### config.mk
export PLATFORM = asap7
export DESIGN_NAME = pp_array_pipe
export DESIGN_NICKNAME = d
export VERILOG_FILES = /design/src/rtl/pp_pkg.sv /design/src/rtl/pp_lane.sv /design/src/rtl/pp_array_pipe.sv
export SDC_FILE = /design/constraint.sdc
export NUM_CORES = 1
export LEC_CHECK = 0
export BUFFER_PORTS_ARGS = -buffer_cell BUFx4_ASAP7_75t_R
export CORE_UTILIZATION = 40
export CORNER = WC
export DETAILED_ROUTE_END_ITERATION = 12
export PLACE_DENSITY = 0.72
export SLEW_MARGIN = 15
export SYNTH_ARGS = -nofsm -noshare
export SYNTH_HDL_FRONTEND = slang
export SYNTH_HIERARCHICAL = 1
export SYNTH_MINIMUM_KEEP_SIZE = 0
export SYNTH_SLANG_ARGS = --single-unit
### constraint.sdc
# times in ps, capacitances in fF
create_clock -name clk -period 1170 [get_ports clk]
set_clock_uncertainty 20 [all_clocks]
set_input_delay 292.5 -clock clk [delete_from_list [all_inputs] [get_ports clk]]
set_output_delay 292.5 -clock clk [all_outputs]
set_load 3 [all_outputs]
### src/rtl/pp_pkg.sv
// Shared widths, width-derivation functions and lane decode record
// for the partial-product array pipeline.
package pp_pkg;

    localparam int DEF_LANES      = 4;
    localparam int DEF_IMG_EXP_W  = 5;
    localparam int DEF_IMG_MANT_W = 2;
    localparam int DEF_WGT_EXP_W  = 3;

    // image word: {sign, exp, mant}
    function automatic int pp_iw(input int exp_w, input int mant_w);
        return 1 + exp_w + mant_w;
    endfunction

    // weight word: {sign, exp}
    function automatic int pp_ww(input int wexp_w);
        return 1 + wexp_w;
    endfunction

    // denormalised partial product: {sign, 1, mant}
    function automatic int pp_pw(input int mant_w);
        return mant_w + 2;
    endfunction

    // exponent sum; one carry bit covers img_exp + wgt_exp
    function automatic int pp_xw(input int exp_w);
        return exp_w + 1;
    endfunction

    localparam int IW = pp_iw(DEF_IMG_EXP_W, DEF_IMG_MANT_W);
    localparam int WW = pp_ww(DEF_WGT_EXP_W);
    localparam int PW = pp_pw(DEF_IMG_MANT_W);
    localparam int XW = pp_xw(DEF_IMG_EXP_W);

    // one decoded lane at the default geometry
    typedef struct packed {
        logic                      sign;
        logic [XW-1:0]             exp;
        logic [DEF_IMG_MANT_W-1:0] mant;
        logic                      zero;
    } lane_dec_t;

endpackage

### src/rtl/pp_lane.sv
// Per-lane decode: zero detect, product sign and exponent sum.
// Ports: image {sign,exp,mant}, weight {sign,exp} in; sign, zero, exp, mant out.
module pp_lane
    import pp_pkg::*;
#(
    parameter int IMG_EXP_W  = DEF_IMG_EXP_W,
    parameter int IMG_MANT_W = DEF_IMG_MANT_W,
    parameter int WGT_EXP_W  = DEF_WGT_EXP_W,
    localparam int LIW = pp_iw(IMG_EXP_W, IMG_MANT_W),
    localparam int LWW = pp_ww(WGT_EXP_W),
    localparam int LXW = pp_xw(IMG_EXP_W)
) (
    input  logic [LIW-1:0]        image,
    input  logic [LWW-1:0]        weight,
    output logic                  sign,
    output logic                  zero,
    output logic [LXW-1:0]        exp,
    output logic [IMG_MANT_W-1:0] mant
);

    logic                  img_sign;
    logic [IMG_EXP_W-1:0]  img_exp;
    logic [IMG_MANT_W-1:0] img_mant;
    logic                  wgt_sign;
    logic [WGT_EXP_W-1:0]  wgt_exp;

    assign img_sign = image[LIW-1];
    assign img_exp  = image[IMG_MANT_W +: IMG_EXP_W];
    assign img_mant = image[IMG_MANT_W-1:0];
    assign wgt_sign = weight[LWW-1];
    assign wgt_exp  = weight[WGT_EXP_W-1:0];

    // A zero lane reports all-zero fields, so a signed zero
    // image never leaks its sign into the product.
    always_comb begin
        zero = ((img_exp == '0) && (img_mant == '0)) || (&wgt_exp);
        sign = 1'b0;
        exp  = '0;
        mant = '0;
        if (!zero) begin
            sign = img_sign ^ wgt_sign;
            exp  = {1'b0, img_exp}
                 + {{(LXW-WGT_EXP_W){1'b0}}, wgt_exp};
            mant = img_mant;
        end
    end

endmodule

### src/rtl/pp_array_pipe.sv
// Two-stage partial-product array with valid/ready flow control and held weights.
// Ports: clk, rst, in_valid/in_ready, image, weight, wgt_load, wgt_sel,
//   out_valid/out_ready, denorm_pp, exp, zero_mask, max_exp.
// Optional PP_ARRAY_STATS_EN adds saturating beat_cnt and zero_cnt outputs.
// WGT_EXP_W must not exceed IMG_EXP_W.
module pp_array_pipe
    import pp_pkg::*;
#(
    parameter int LANES      = DEF_LANES,
    parameter int IMG_EXP_W  = DEF_IMG_EXP_W,
    parameter int IMG_MANT_W = DEF_IMG_MANT_W,
    parameter int WGT_EXP_W  = DEF_WGT_EXP_W,
    localparam int AIW = pp_iw(IMG_EXP_W, IMG_MANT_W),
    localparam int AWW = pp_ww(WGT_EXP_W),
    localparam int APW = pp_pw(IMG_MANT_W),
    localparam int AXW = pp_xw(IMG_EXP_W)
) (
    input  logic                 clk,
    input  logic                 rst,
    input  logic                 in_valid,
    output logic                 in_ready,
    input  logic [LANES*AIW-1:0] image,
    input  logic [LANES*AWW-1:0] weight,
    input  logic                 wgt_load,
    input  logic                 wgt_sel,
    output logic                 out_valid,
    input  logic                 out_ready,
    output logic [LANES*APW-1:0] denorm_pp,
    output logic [LANES*AXW-1:0] exp,
    output logic [LANES-1:0]     zero_mask,
    output logic [AXW-1:0]       max_exp
`ifdef PP_ARRAY_STATS_EN
    ,
    output logic [31:0]          beat_cnt,
    output logic [31:0]          zero_cnt
`endif
);

    localparam logic [AWW-1:0] WGT_ZERO = {1'b0, {WGT_EXP_W{1'b1}}};

    // handshake
    logic s2_ld;
    logic s1_adv;
    logic accept;
    logic in_ready_c;

    // weight selection
    logic [LANES*AWW-1:0] held_q, held_d;
    logic [LANES*AWW-1:0] wgt_use;

    // lane decode outputs
    logic [LANES-1:0]                 lane_sign;
    logic [LANES-1:0]                 lane_zero;
    logic [LANES-1:0][AXW-1:0]        lane_exp;
    logic [LANES-1:0][IMG_MANT_W-1:0] lane_mant;

    // stage 1
    logic                             s1_valid_q, s1_valid_d;
    logic [LANES-1:0]                 s1_sign_q, s1_sign_d;
    logic [LANES-1:0]                 s1_zero_q, s1_zero_d;
    logic [LANES-1:0][AXW-1:0]        s1_exp_q, s1_exp_d;
    logic [LANES-1:0][IMG_MANT_W-1:0] s1_mant_q, s1_mant_d;

    // stage 2 (output registers)
    logic                 out_valid_q, out_valid_d;
    logic [LANES*APW-1:0] denorm_pp_q, denorm_pp_d;
    logic [LANES*AXW-1:0] exp_q, exp_d;
    logic [LANES-1:0]     zero_mask_q, zero_mask_d;
    logic [AXW-1:0]       max_exp_q, max_exp_d;

    // stage-2 values formed from stage 1
    logic [LANES*APW-1:0] s2_pp;
    logic [LANES*AXW-1:0] s2_exp;
    logic [LANES-1:0]     s2_zm;
    logic [AXW-1:0]       s2_max;

    // A load on the same beat wins, so that beat sees the new weights.
    assign wgt_use = (wgt_sel && !wgt_load) ? held_q : weight;

    for (genvar g = 0; g < LANES; g++) begin : g_lane
        pp_lane #(
            .IMG_EXP_W  (IMG_EXP_W),
            .IMG_MANT_W (IMG_MANT_W),
            .WGT_EXP_W  (WGT_EXP_W)
        ) u_lane (
            .image  (image[g*AIW +: AIW]),
            .weight (wgt_use[g*AWW +: AWW]),
            .sign   (lane_sign[g]),
            .zero   (lane_zero[g]),
            .exp    (lane_exp[g]),
            .mant   (lane_mant[g])
        );
    end

    always_comb begin
        // in_ready depends only on state and out_ready
        s2_ld      = !out_valid_q || out_ready;
        s1_adv     = s1_valid_q && s2_ld;
        in_ready_c = !s1_valid_q || s1_adv;
        accept     = in_valid && in_ready_c;

        held_d = held_q;
        if (accept && wgt_load) begin
            held_d = weight;
        end

        s1_valid_d = in_ready_c ? in_valid : s1_valid_q;
        s1_sign_d  = s1_sign_q;
        s1_zero_d  = s1_zero_q;
        s1_exp_d   = s1_exp_q;
        s1_mant_d  = s1_mant_q;
        if (accept) begin
            s1_sign_d = lane_sign;
            s1_zero_d = lane_zero;
            s1_exp_d  = lane_exp;
            s1_mant_d = lane_mant;
        end

        s2_pp  = '0;
        s2_exp = '0;
        s2_zm  = '0;
        s2_max = '0;
        for (int i = 0; i < LANES; i++) begin
            s2_zm[i] = s1_zero_q[i];
            if (!s1_zero_q[i]) begin
                s2_pp[i*APW +: APW] = {s1_sign_q[i], 1'b1, s1_mant_q[i]};
                s2_exp[i*AXW +: AXW] = s1_exp_q[i];
                if (s1_exp_q[i] > s2_max) begin
                    s2_max = s1_exp_q[i];
                end
            end
        end

        out_valid_d = s2_ld ? s1_valid_q : out_valid_q;
        denorm_pp_d = s1_adv ? s2_pp : denorm_pp_q;
        exp_d       = s1_adv ? s2_exp : exp_q;
        zero_mask_d = s1_adv ? s2_zm : zero_mask_q;
        max_exp_d   = s1_adv ? s2_max : max_exp_q;
    end

    always_ff @(posedge clk or posedge rst) begin
        if (rst) begin
            held_q      <= {LANES{WGT_ZERO}};
            s1_valid_q  <= 1'b0;
            s1_sign_q   <= '0;
            s1_zero_q   <= '0;
            s1_exp_q    <= '0;
            s1_mant_q   <= '0;
            out_valid_q <= 1'b0;
            denorm_pp_q <= '0;
            exp_q       <= '0;
            zero_mask_q <= '0;
            max_exp_q   <= '0;
        end else begin
            held_q      <= held_d;
            s1_valid_q  <= s1_valid_d;
            s1_sign_q   <= s1_sign_d;
            s1_zero_q   <= s1_zero_d;
            s1_exp_q    <= s1_exp_d;
            s1_mant_q   <= s1_mant_d;
            out_valid_q <= out_valid_d;
            denorm_pp_q <= denorm_pp_d;
            exp_q       <= exp_d;
            zero_mask_q <= zero_mask_d;
            max_exp_q   <= max_exp_d;
        end
    end

    assign in_ready  = in_ready_c;
    assign out_valid = out_valid_q;
    assign denorm_pp = denorm_pp_q;
    assign exp       = exp_q;
    assign zero_mask = zero_mask_q;
    assign max_exp   = max_exp_q;

`ifdef PP_ARRAY_STATS_EN
    logic [31:0] beat_cnt_q, beat_cnt_d;
    logic [31:0] zero_cnt_q, zero_cnt_d;
    logic [31:0] zero_pop;
    logic [32:0] zero_sum;

    always_comb begin
        zero_pop = '0;
        for (int i = 0; i < LANES; i++) begin
            zero_pop = zero_pop + 32'(zero_mask_q[i]);
        end
        zero_sum   = {1'b0, zero_cnt_q} + {1'b0, zero_pop};
        beat_cnt_d = beat_cnt_q;
        zero_cnt_d = zero_cnt_q;
        if (out_valid_q && out_ready) begin
            if (beat_cnt_q != 32'hFFFF_FFFF) begin
                beat_cnt_d = beat_cnt_q + 32'd1;
            end
            // carry out of the 33-bit sum means saturation
            zero_cnt_d = zero_sum[32] ? 32'hFFFF_FFFF : zero_sum[31:0];
        end
    end

    always_ff @(posedge clk or posedge rst) begin
        if (rst) begin
            beat_cnt_q <= '0;
            zero_cnt_q <= '0;
        end else begin
            beat_cnt_q <= beat_cnt_d;
            zero_cnt_q <= zero_cnt_d;
        end
    end

    assign beat_cnt = beat_cnt_q;
    assign zero_cnt = zero_cnt_q;
`endif

endmodule

==> summary.md, run 1 <==
The number of setup buffers added after CTS is 0. During synthesis, Yosys emitted a total of 36 warnings. For the quantity of gates resized following cts, the log shows 0.

The final count of pins violating max slew was 0; the number of cells after detailed placement was 988. The final antenna diode count is 0. The congestion estimate from routability-driven global placement came to 0.577. Clock latency on the worst-skew pair, taken at its later pin, is 99 ps. In the post-synthesis netlist, the cell with the most instances is DFFASRHQNx1_ASAP7_75t_R.

The total negative slack is 0 ps. Summed over its instances, the top area cell type makes up 42.7% of the synthesized netlist area. Using the TritonRoute via totals, the vias-per-cell ratio works out to 6.72. The floorplan has 57 rows. VDD sags by at most 1.17 mV. The share of post-route cells with drive strength above 1 is 36.2%, and the count of final hold-check violations is 0.

The power density over the cells was 2830 nW/um2. The post-placement setup slack is 171 ps. Along the worst path, the maximum fanout reaches 13.

The logs give 306 um2 for the overall die area and 170 for the number of DRC violations after detailed-routing iteration 0. The die boundary width was 17.5 um. Top flip-flop cell by instance count after synthesis: DFFASRHQNx1_ASAP7_75t_R. After clock tree synthesis, the clock-pin slew on the worst setup and hold paths is 44 ps.

Across the run, the number of max-cap violations was 0. The synthesized netlist occupies a cell area of 95.9 um2. The tools report the nature of the critical path endpoint as a register. The transition at the pin with the smallest max-transition slack is 239 ps, and the flip-flop and latch count after synthesis is 108. The first global-routing pass estimated 3.14 mm of wire. The die is 17.5 um tall. For this run, global-route usage on M4 was measured as 2.50%.

In the final routing, the length of wire on M2 measures 777 um. The total non-filler cell area in the finished layout is 114 um2, and the number of buffers added to fix hold violations after cts is 0. Summed over all cells, the static leakage comes to 1.05 uW. Setup repair after global routing left no endpoint under its margin. The flow ran to the end, and the final reports show no timing, DRC or antenna violations. Summed over all nets, wire length on M4 after detailed routing comes to 169 um. CTS placed an instance of BUFx4_ASAP7_75t_R at the clock tree root. TritonCTS built the clock tree. Summed over all layers, the routed wires come to 1.95 mm. The largest buffer count on any clock path came out at 2. In the global route stage, M2 resource usage came out at 19.2%.

Tightest slew margin relative to the limit: 25.4%. Summed over all instances, the cell type with the most area after synthesis is DFFASRHQNx1_ASAP7_75t_R. Sequential cells were found to cover 42.7% of the synthesized design area. The tools report the remaining design rule violation count as 0. The commonest cells after synthesis are 108 x DFFASRHQNx1_ASAP7_75t_R, 86 x AO21x1_ASAP7_75t_R, 84 x INVx1_ASAP7_75t_R, 78 x OA21x2_ASAP7_75t_R, 49 x NAND2x1_ASAP7_75t_R. The top-level port count was 106; the global-route usage over all layers was 7.96%. The floorplan step defined a core boundary enclosing 238 um2.

STA puts the critical path data arrival time at 1087 ps. The number of sinks driven by the clock tree is 108, and the mean area per synthesized cell is 0.139 um2. The critical path is of the register to register type.

The routing usage on M3 was 15.2%. In this run the tool buffered the top-level ports with 105 buffer cells. Once routing completed, OpenROAD measured the worst setup slack at 156 ps. The netlist uses 45 different library cells. The number of levels the H-tree was split into was 3; the effective utilization at floorplan was 40.4%. The placed instances occupy a cell area of 112 um2. Across all layers, the routed design uses 6,746 vias.

The via count of the first global-routing pass was 6,160; the number of buffers added by the clock tree synthesis step was 9. Summed over all nets, the half-perimeter wirelength after detailed placement is 1.52 mm. The minimum period implied by the final worst setup slack is 1014 ps.

For this run the aggregate overflow at the end of global routing stands at 0. Setup violations remaining at the end of the flow were counted as 0. The tools report the final core utilization as 48.0%. By area the synthesized netlist is led by DFFASRHQNx1_ASAP7_75t_R 43%, OA21x2_ASAP7_75t_R 8.3%, AO21x1_ASAP7_75t_R 7.8%, NAND2x1_ASAP7_75t_R 4.5%, AND2x2_ASAP7_75t_R 3.9%. The M3 wirelength from detailed routing is 946 um, and the largest net degree at the start of global routing is 61. Type of the worst min-delay path: register to register. Relative to the synthesized area, the layout overhead comes to 18.8%.

In the final design database the tool counted 943 nets. STA puts the critical path data required time at 1243 ps. For the detailed-router iteration count before antenna repair, the log shows 4. The count of fill cells added during filler insertion is 1,254, and the achievable frequency is 986 MHz.

In the finished design, the share of the clock period the worst path needs comes to 86.7%. In this run the most used layer during global routing was M2. After technology mapping, the gate count stands at 692. Once detail routing completed, the nets flagged for antenna violations numbered 0.

Dividing the detail-routed wire length by the instance count gives 1.95 um. The kind of launch point of the worst setup path was a register. After the flow finishes, the layout carries non-filler instances totaling 1,004. Setup slack on the worst reg-to-reg path comes out at 156 ps. Proportion of register bits with asynchronous set or reset after synthesis: 100%.
==> worst max-delay path: stages (launching register included) <==
cell                     delay (ps)
DFFASRHQNx1_ASAP7_75t_R         169
INVx4_ASAP7_75t_R                39
OA21x2_ASAP7_75t_R               36
AO221x1_ASAP7_75t_R              45
OA211x2_ASAP7_75t_R              72
NOR2x1_ASAP7_75t_R               77
OAI21x1_ASAP7_75t_R              54
AO221x1_ASAP7_75t_R              64
AO32x1_ASAP7_75t_R               61
OR4x1_ASAP7_75t_R                71
AO33x2_ASAP7_75t_R               70
AO221x1_ASAP7_75t_R              57
OA221x2_ASAP7_75t_R              54
OA21x2_ASAP7_75t_R               48
AO222x2_ASAP7_75t_R              67
==> cells by family (layout without fill, tap and decap cells) <==
logic type | Yosys count | in the layout | share of synthesized area [%]
flip-flops | 108 | 108 | 42.7
buffers and inverters | 126 | 217 | 7.42
AO/OA/AOI/OAI | 226 | 226 | 25.5
adder cells (fa/ha/maj) | 6 | 6 | 1.12
XOR/XNOR | 16 | 16 | 2.67
other | 1 | 108 | 0.0456
AND/OR/NAND/NOR | 209 | 209 | 20.5
==> cell type report <==
class | count | area [um2] | share of cell area, %
clock buffers | 12 | 1.37 | 1.20
multi-input cells | 457 | 47.8 | 42.0
tie cells | 108 | 4.72 | 4.14
inverters | 91 | 4.27 | 3.75
clock inverters | 4 | 0.379 | 0.333
flip-flops and latches | 108 | 40.9 | 35.9
well taps | 114 | 3.32 | 2.92
repair buffers | 110 | 11.2 | 9.78
==> stage by stage <==
step                      hold WS, ps  total power [uW]
after floorplan                  59.1               244
after global placement           62.2               277
after detailed placement         62.7               278
after CTS                        61.8               324
after global routing             65.0               335
final                            61.1               322
==> registers in the layout, indices dropped and copies added (netlist names) <==
name / cells
held_q: 16
denorm_pp: 16
s1_mant_q: 8
s1_sign_q: 4
out_valid: 1
s1_valid_q: 1
s1_exp_q: 24
max_exp: 6
zero_mask: 4
exp: 24
s1_zero_q: 4
==> path summary, 6_finish.rpt <==
check / cells past startpoint / from / to
setup / recovery: 14 / s1_zero_q[0] / max_exp[4]
hold / removal: 1 / exp[12] / exp[12]
setup reg to reg: 14 / s1_zero_q[0] / max_exp[4]
hold reg to reg: 1 / exp[12] / exp[12]
max in group asynchronous: 3 / rst / held_q[1]
min in group asynchronous: 2 / rst / denorm_pp[11]
==> layout by cell type (no fill, tap or decap), drive strengths merged, types with 11 or more instances in the layout <==
cell type,netlist,routed
AND3,21,21
OA21,78,78
NOR2,33,33
OR3,33,33
DFFASRHQN,108,108
INV,91,95
AO21,86,86
TIEHI,1,108
OAI21,25,25
NAND2,53,53
BUF,35,122
AND2,43,43
OR2,11,11
==> report_power, final <==
part	switching [uW]	internal (uW)	total (uW)
registers	13.2	101	115
logic	78.2	82.1	161
clock network	28.3	18.2	46.5
==> metal layers <==
| metal | vias to the layer above | part of all wire [%] |
|---|---|---|
| M1 | 2591 | - |
| M2 | 3741 | 40 |
| M3 | 358 | 48 |
| M4 | 56 | 8.6 |
| M5 | 0 | 3.1 |
| M6 | 0 | 0 |
| M7 | - | 0 |
(Power assumes the default switching activity.)
==> inputs of run 2 (changes only) <==
- CORE_ASPECT_RATIO: not set -> 0.5
- GPL_ROUTABILITY_DRIVEN: not set -> 1
- RECOVER_POWER: not set -> 100
==> run 2 against run 1 <==
Effect of this change:
- final cell count is 3.0% lower
- worst setup slack worse by 41 ps
- clock power grew 19%
- wire length grew 6.1%
- the flow now finishes with violations (max-slew violations)
- combinational power barely moved
- critical endpoint is now max_exp[3]
- sequential power is essentially flat
- die area grew 1.2%
- flip-flop and latch count unchanged
- critical path depth is the same
==> summary.md, run 2 (synthesized netlist as in run 1, its figures left out) <==
The total negative slack was 0 ps (unchanged); the minimum period implied by the final worst setup slack was 1055 ps (was 1014 ps). Power density over the cells: 2940 nW/um2 (was 2830 nW/um2). The clock transition at the registers of the reported paths was 32 ps (was 44 ps); the length in cells of the worst reg-to-reg path was 14 (unchanged). The end point of the worst hold path is denorm_pp[7] (was exp[12]). The count of buffers inserted at the top-level ports works out to 105 (unchanged). The endpoint required time on the critical path was 1223 ps (was 1243 ps).

The highest routed metal layer is M5 (unchanged). Depth of the worst hold-timing path: 1 (unchanged). The tools report the nature of the critical path endpoint as a register (unchanged).

The startpoint of the worst register-to-register path was s1_zero_q[0] (unchanged). For the effective utilization at floorplan, the log shows 40.6% (was 40.4%). Leading cell types in the layout, fill and taps excluded: 108 x DFFASRHQNx1_ASAP7_75t_R, 108 x TIEHIx1_ASAP7_75t_R, 105 x BUFx4_ASAP7_75t_R (was 114 x BUFx4_ASAP7_75t_R, 108 x DFFASRHQNx1_ASAP7_75t_R, 108 x TIEHIx1_ASAP7_75t_R). Maximum cell stage delay along the critical path: 155 ps (was 169 ps). The detailed-route wire length was 2.07 mm (was 1.95 mm); the share of post-route cells with drive strength above 1 was 36.1% (was 36.2%). The transition at the pin with the smallest max-transition slack is 430 ps (was 239 ps), and the post-DP HPWL is 1.61 mm (was 1.52 mm).

The share of the clock period used by the worst path was 90.2% (was 86.7%); the total core area was 236 um2 (was 238 um2). Hold path startpoint: denorm_pp[7] (was exp[12]). Worst-path cell chain: INVx1, OA21x2, AO221x1, OA211x2, NOR2x1, OAI21x1, AO221x1, AO32x1, OR4x1, AO33x2, AO221x1, OA221x2, OA21x2, AO222x2 (was INVx4, OA21x2, AO221x1, OA211x2, NOR2x1, OAI21x1, AO221x1, AO32x1, OR4x1, AO33x2, AO221x1, OA221x2, OA21x2, AO222x2). The number of vias per cell after detailed routing is 7.14 (was 6.72). Master of the slowest instance on the critical path: DFFASRHQNx1_ASAP7_75t_R (unchanged). The remaining global-route overflow came out at 0 (unchanged).

For the latest clock arrival within the worst-skew pair, the log shows 81 ps (was 99 ps). The tightest slew margin relative to the limit was -34.5% (was 25.4%). The tools report the kind of launch point of the worst setup path as a register (unchanged). The final reports fail on max-slew violations. The overall die area came out at 310 um2 (was 306 um2).

The top-level port count is 106 (unchanged), and the reg-to-reg setup timing slack is 115 ps (was 156 ps). For the number of buffers added to fix hold violations after cts, the log shows 0 (unchanged). Setup repair after global routing left no endpoint under its margin. The data arrival time at the worst-slack endpoint is 1109 ps (was 1087 ps). The tools report the number of rows created at floorplan as 40 (was 57). End of the worst register-to-register path: max_exp[3] (was max_exp[4]). The total non-filler cell area in the finished layout is 114 um2 (about the same), and the final setup violation count is 0 (unchanged). The final count of pins violating max slew came out at 85 (was 0). The run gives 0 (unchanged) as the number of violations of the max-capacitance limit. The number of buffers added by the clock tree synthesis step was 9 (unchanged); the achievable frequency was 948 MHz (was 986 MHz). The cell with the most instances on the worst path was AO221x1_ASAP7_75t_R (unchanged). The run gives 0 (unchanged) as the final antenna diode count. The run finished, with violations left. The number of DRC violations after detailed-routing iteration 0 came out at 246 (was 170). The M3 wirelength from detailed routing came out at 974 um (was 946 um). For the global-route usage over all layers, the log shows 8.27% (was 7.96%).

The number of nets in the final layout was 947 (was 943); the peak ir drop on the vdd network was 1.06 mV (was 1.17 mV). The remaining design rule violation count came out at 0 (unchanged). The type of the worst min-delay path was register to register (unchanged). The via count of the first global-routing pass was 6,503 (was 6,160). Quantity of gates resized following cts: 0 (unchanged). The number of levels the H-tree was split into came out at 3 (unchanged). The power after layout is 334 uW (was 322 uW), and the mean routed wirelength per cell is 2.13 um (was 1.95 um). The vertical die dimension is 13.0 um (was 17.5 um).

The largest buffer count on any clock path is 2 (unchanged). The die boundary width came out at 23.9 um (was 17.5 um). The layout overhead on the synthesized area was 18.5% (was 18.8%).

The sum of routed wire segments on M2 was 832 um (was 777 um); the routability congestion estimate was 0.549 (was 0.577). For the global-route wire length before repair, the log shows 3.30 mm (was 3.14 mm). TritonCTS built the clock tree. The post-CTS setup buffer count is 0 (unchanged), and the detailed-route via count is 6,958 (was 6,746).

The detailed-router iteration count before antenna repair is 4 (unchanged), and the count of final hold-check violations is 0 (unchanged). For the total placed instance area, the log shows 111 um2 (was 112 um2). The classification of the worst setup path was register to register (unchanged). The M4 wirelength from detailed routing is 187 um (was 169 um). The clock root buffer is BUFx8_ASAP7_75t_R (was BUFx4_ASAP7_75t_R). The peak fanout along the critical path is 13 (unchanged), and the number of nets still failing antenna checks after routing is 0 (unchanged). The run gives 108 (unchanged) as the number of sinks driven by the clock tree. The logs give 82 (was 61) for the largest net degree at the start of global routing and 1.06 uW (was 1.05 uW) for the static leakage power.
run 2: changes by cell type in the layout (fill, tap and decap cells not counted), sizes merged:
cell / before / now
BUF: 122 / 126
run 2: final cells by class:
| type | instances | area [um2] |
|---|---|---|
| clock buffer | 12 | 1.90 |
| tap | 80 | 2.33 |
| clock inverter | 4 | 0.408 |
| timing repair buffer | 114 | 11.4 |
| inverter | 91 | 4.14 |
| sequential | 108 | 40.9 |
| fill | 1208 | 123 |
| tie | 108 | 4.72 |
| multi-input combinational | 457 | 47.8 |
run 2: layer usage:
metal / global-route usage (%) / vias to the layer above
M6: 0 / 0
M2: 20.4 / 3820
M5: 2.16 / 0
M7: 0 / -
M3: 15.9 / 434
M4: 2.21 / 105
M1: - / 2599
run 2: worst max-delay path by stage:
stage | start | to
3_5_place_dp | s1_zero_q[0] | max_exp[3]
6_report | s1_zero_q[0] | max_exp[3]
3_3_place_gp | s1_zero_q[0] | max_exp[3]
2_1_floorplan | rst | held_q[0]
4_1_cts | s1_zero_q[0] | max_exp[3]
5_1_grt | s1_zero_q[0] | max_exp[3]
run 2: critical path, delay by kind of cell, from the launching register on:
family / cells / cell delay (ps)
flip-flops: 1 / 155
buffers and inverters: 1 / 75
AND/OR/NAND/NOR: 2 / 152
AO/OA/AOI/OAI: 11 / 642
run 2: stage by stage:
stage	hold WS (ps)	utilization, %	std cells	setup WS (ps)
detailed placement	62.0	47.2	956	166
global route	64.3	48.1	974	92.4
floorplan	59.1	-	799	169
CTS	61.7	48.2	972	159
global placement	62.1	47.1	954	187
finish	61.4	48.1	974	115
run 2: power by group:
group	leakage, uW	total [uW]	switching, uW	internal [uW]
Combinational	0.752	163	80.1	82.2
Sequential	0.269	115	13.5	102
Clock	0.0420	55.5	29.6	25.8
==> inputs of run 3 (changes only) <==
- SYNTH_HIERARCHICAL: 1 -> not set
- SYNTH_MINIMUM_KEEP_SIZE: 0 -> not set
==> run 3 against run 2 <==
Effect of this change:
- the flow now finishes without violations
- sequential power is 8% lower
- die area is 7.8% lower
- design area is 8.3% lower
- clock power is 13% lower
- synthesized cell count is 12% lower
- via count is 9.6% lower
- sequential share of layout area is 3.3 points higher
- worst setup slack better by 130 ps
- worst hold slack worse by 0.81 ps
- maximum frequency is 15% higher
- critical path depth is 2 lower
- largest cell class is now registers
==> summary.md, run 3 <==
The tightest slew margin relative to the limit is 7.57% (was -34.5%), and the number of cells after detailed placement is 860 (was 956). The detailed-router iteration count before antenna repair came out at 4 (unchanged). The final count of pins violating max slew was 0 (was 85); the proportion of power drawn by the clock network was 17.0% (was 16.6%).

The flip-flop and latch count after synthesis works out to 108 (unchanged). The share of the clock period used by the worst path was 78.7% (was 90.2%). The number of levels the H-tree was split into was 3 (unchanged); the mean area per synthesized cell was 0.144 um2 (was 0.139 um2).

The proportion of netlist area held by the largest area contributor is 46.8% (was 42.7%), and the post-DP HPWL is 1.49 mm (was 1.61 mm). The count of final hold-check violations came out at 0 (unchanged). The top flip-flop cell by instance count after synthesis was DFFASRHQNx1_ASAP7_75t_R (unchanged). The number of vias per cell after detailed routing came out at 7.17 (was 7.14). The tools report the number of distinct standard cells referenced by the synthesized netlist as 39 (was 45).

The switching power is 106 uW (was 123 uW), and the maximum cell stage delay along the critical path is 170 ps (was 155 ps). The logs give 285 um2 (was 310 um2) for the overall die area and 1222 ps (was 1223 ps) for the endpoint required time on the critical path. The count of fill cells added during filler insertion came out at 1,054 (was 1,208). The global-route wire length before repair is 2.99 mm (was 3.30 mm). The nature of the critical path endpoint was a register (unchanged). The routability congestion estimate is 0.568 (was 0.549). The classification of the worst setup path was register to register (unchanged). The count of buffers inserted at the top-level ports was 105 (unchanged); the peak fanout along the critical path was 18 (was 13).

The post-CTS setup buffer count is 0 (unchanged). The count of mapped cells out of synthesis was 608 (was 692). Most instantiated cells after synthesis: 108 x DFFASRHQNx1_ASAP7_75t_R, 99 x INVx1_ASAP7_75t_R, 56 x AO21x1_ASAP7_75t_R, 42 x OA21x2_ASAP7_75t_R, 39 x BUFx2_ASAP7_75t_R (was 108 x DFFASRHQNx1_ASAP7_75t_R, 86 x AO21x1_ASAP7_75t_R, 84 x INVx1_ASAP7_75t_R, 78 x OA21x2_ASAP7_75t_R, 49 x NAND2x1_ASAP7_75t_R). The type of the worst min-delay path is register to register (unchanged). Top cell type by total area after synthesis: DFFASRHQNx1_ASAP7_75t_R (unchanged). Leaving out fill and tap cells, the most frequent cell in the layout is BUFx4_ASAP7_75t_R. The number of nets in the final layout came out at 859 (was 947).

The detailed-route via count is 6,293 (was 6,958), and the number of nets still failing antenna checks after routing is 0 (unchanged). The die boundary width was 22.9 um (was 23.9 um); the cell area after synthesis was 87.5 um2 (was 95.9 um2). The proportion of register bits with asynchronous set or reset after synthesis was 100% (unchanged). The final setup violation count is 0 (unchanged), and the yosys synthesis warning count is 1 (was 36). The vertical die dimension was 12.5 um (was 13.0 um); the number of sinks driven by the clock tree was 108 (unchanged).

The logs give 0 (unchanged) for the remaining global-route overflow and 972 ps (was 1109 ps) for the data arrival time at the worst-slack endpoint. The logs give 37.3% (was 34.5%) for the register share of total power and 0 (unchanged) for the remaining design rule violation count. The transition at the pin with the smallest max-transition slack was 296 ps (was 430 ps); the latest clock arrival within the worst-skew pair was 99 ps (was 81 ps).

TritonCTS built the clock tree. The number of violations of the max-capacitance limit came out at 0 (unchanged). The tools report the top-level port count as 106 (unchanged). The logs give 205 (was 246) for the number of DRC violations after detailed-routing iteration 0 and 0 ps (unchanged) for the total negative slack. Biggest area contributors in the synthesized netlist: DFFASRHQNx1_ASAP7_75t_R 47%, AO21x1_ASAP7_75t_R 5.6%, INVx1_ASAP7_75t_R 4.9%, OA21x2_ASAP7_75t_R 4.9%, BUFx2_ASAP7_75t_R 3.3% (was DFFASRHQNx1_ASAP7_75t_R 43%, OA21x2_ASAP7_75t_R 8.3%, AO21x1_ASAP7_75t_R 7.8%, NAND2x1_ASAP7_75t_R 4.5%, AND2x2_ASAP7_75t_R 3.9%). Worst-path cell chain: AND2x2, OA22x2, AO221x1, NAND2x1, OA21x2, OA31x2, AND5x1, OA31x2, OA221x2, AO211x2, AND4x1, AO221x1 (was INVx1, OA21x2, AO221x1, OA211x2, NOR2x1, OAI21x1, AO221x1, AO32x1, OR4x1, AO33x2, AO221x1, OA221x2, OA21x2, AO222x2). The final hold slack is 60.6 ps (was 61.4 ps).

The peak ir drop on the vdd network is 1.01 mV (was 1.06 mV), and the achievable frequency is 1090 MHz (was 948 MHz). The number of rows created at floorplan was 38 (was 40). The run finished with clean final reports. The tools report the static leakage power as 0.974 uW (was 1.06 uW). Leading cell types in the layout, fill and taps excluded: 114 x BUFx4_ASAP7_75t_R, 108 x DFFASRHQNx1_ASAP7_75t_R, 108 x TIEHIx1_ASAP7_75t_R (was 108 x DFFASRHQNx1_ASAP7_75t_R, 108 x TIEHIx1_ASAP7_75t_R, 105 x BUFx4_ASAP7_75t_R). The via count of the first global-routing pass came out at 5,794 (was 6,503). Layout overhead on the synthesized area: 19.1% (was 18.5%).

The global-route usage over all layers was 8.17% (was 8.27%); the net switching fraction of the power was 37.3% (was 36.9%). The most common cell in the synthesized netlist is DFFASRHQNx1_ASAP7_75t_R (unchanged). The run gives 9 (unchanged) as the number of buffers added by the clock tree synthesis step.

The quantity of gates resized following cts was 0 (unchanged); the detailed-route wire length was 1.90 mm (was 2.07 mm). The largest buffer count on any clock path came out at 2 (unchanged). The tools report the clock root buffer as BUFx4_ASAP7_75t_R (was BUFx8_ASAP7_75t_R). The run gives 46.8% (was 42.7%) as the proportion of synthesized chip area in sequential cells.

The power density over the cells was 2720 nW/um2 (was 2940 nW/um2); the largest net degree at the start of global routing was 65 (was 82). Effective utilization at floorplan: 40.9% (was 40.6%). For the internal power contribution, the log shows 177 uW (was 210 uW). The tools report the final antenna diode count as 0 (unchanged). The tools report the final instance count without filler cells as 878 (was 974). Share of post-route cells with drive strength above 1: 28.7% (was 36.1%). Total core area: 214 um2 (was 236 um2). The tools report the kind of launch point of the worst setup path as a register (unchanged). Setup repair after global routing left no endpoint under its margin. Master of the slowest instance on the critical path: DFFASRHQNx1_ASAP7_75t_R (unchanged). The clock transition at the registers of the reported paths was 44 ps (was 32 ps); the mean routed wirelength per cell was 2.16 um (was 2.13 um). The combinational fraction of design power was 45.7% (was 48.8%); the number of buffers added to fix hold violations after cts was 0 (unchanged). The minimum period implied by the final worst setup slack is 921 ps (was 1055 ps).
-- run 3: cell types whose count changed in the layout (fill, tap and decap cells not counted), sizes merged, moves of 8 or more --
cell   before  now
AND2       43   20
AO21       86   56
AO22        1   12
AO32        5   15
INV        95  103
NAND2      53   33
OA21       78   42
OAI21      25   11
OAI22       1   14
OR3        33   19
-- run 3: per-stage QoR --
stage / total power [uW] / setup slack [ps] / utilization, % / instance area [um2]
finish: 284 / 249 / 48.7 / 104
global route: 294 / 234 / 48.7 / 104
CTS: 284 / 265 / 48.7 / 104
detailed placement: 237 / 269 / 47.8 / 102
global placement: 236 / 285 / 47.8 / 102
floorplan: 209 / 169 / - / 92.2
-- run 3: logic make-up (layout without fill, tap and decap cells) --
family | after synthesis | count (layout) | synth area share [%]
AOI/OAI and AO/OA | 178 | 178 | 23.2
and+or+nand+nor | 156 | 156 | 16.5
buffers and inverters | 141 | 228 | 8.70
DFF | 108 | 108 | 46.8
xor gates and xnor gates | 16 | 16 | 2.93
adders and majority gates | 8 | 8 | 1.87
other | 1 | 108 | 0.0500
-- run 3: area by class of cell --
| class | instances | area (um2) | area share (%) |
|---|---|---|---|
| clock buffers | 12 | 1.50 | 1.44 |
| repair buffers | 113 | 11.3 | 10.8 |
| inverters | 99 | 4.33 | 4.16 |
| multi-input cells | 358 | 38.8 | 37.3 |
| well taps | 76 | 2.22 | 2.13 |
| tie cells | 108 | 4.72 | 4.53 |
| flip-flops and latches | 108 | 40.9 | 39.3 |
| clock inverters | 4 | 0.350 | 0.336 |
-- run 3: worst max-delay path, delay by kind of cell, from the launching register on --
kind,cells,cell delay (ps)
compound gates,8,409
simple gates,4,291
flops,1,170
-- run 3: path summary, 6_finish.rpt --
| check | cells after the start | start | slack (ps) | endpoint |
|---|---|---|---|---|
| setup / recovery | 12 | s1_zero_q[0] | 249 | max_exp[4] |
| min in group asynchronous | 2 | rst | 238 | held_q[7] |
| hold / removal | 1 | s1_sign_q[2] | 61 | s1_sign_q[2] |
| max in group asynchronous | 3 | rst | 642 | exp[5] |
| hold reg to reg | 1 | s1_sign_q[2] | 61 | s1_sign_q[2] |
| setup reg to reg | 12 | s1_zero_q[0] | 249 | max_exp[4] |
-- run 3: per-layer routing --
metal	global-route usage [%]	wire length (um)	share of wire, %	up-vias
M1	-	-	-	2312
M2	19.3	720	38	3459
M3	15.6	882	47	426
M4	2.98	211	11	96
M5	2.27	80	4.2	0
M6	0	0	0	0
M7	0	0	0	-
-- run 3: power groups by stage --
stage	Clock (uW)	Sequential (uW)	Combinational [uW]
2_1_floorplan	0	105	104
3_3_place_gp	0	108	128
3_5_place_dp	0	108	130
4_1_cts	48.9	106	130
5_1_grt	51.4	107	135
6_report	48.2	106	129
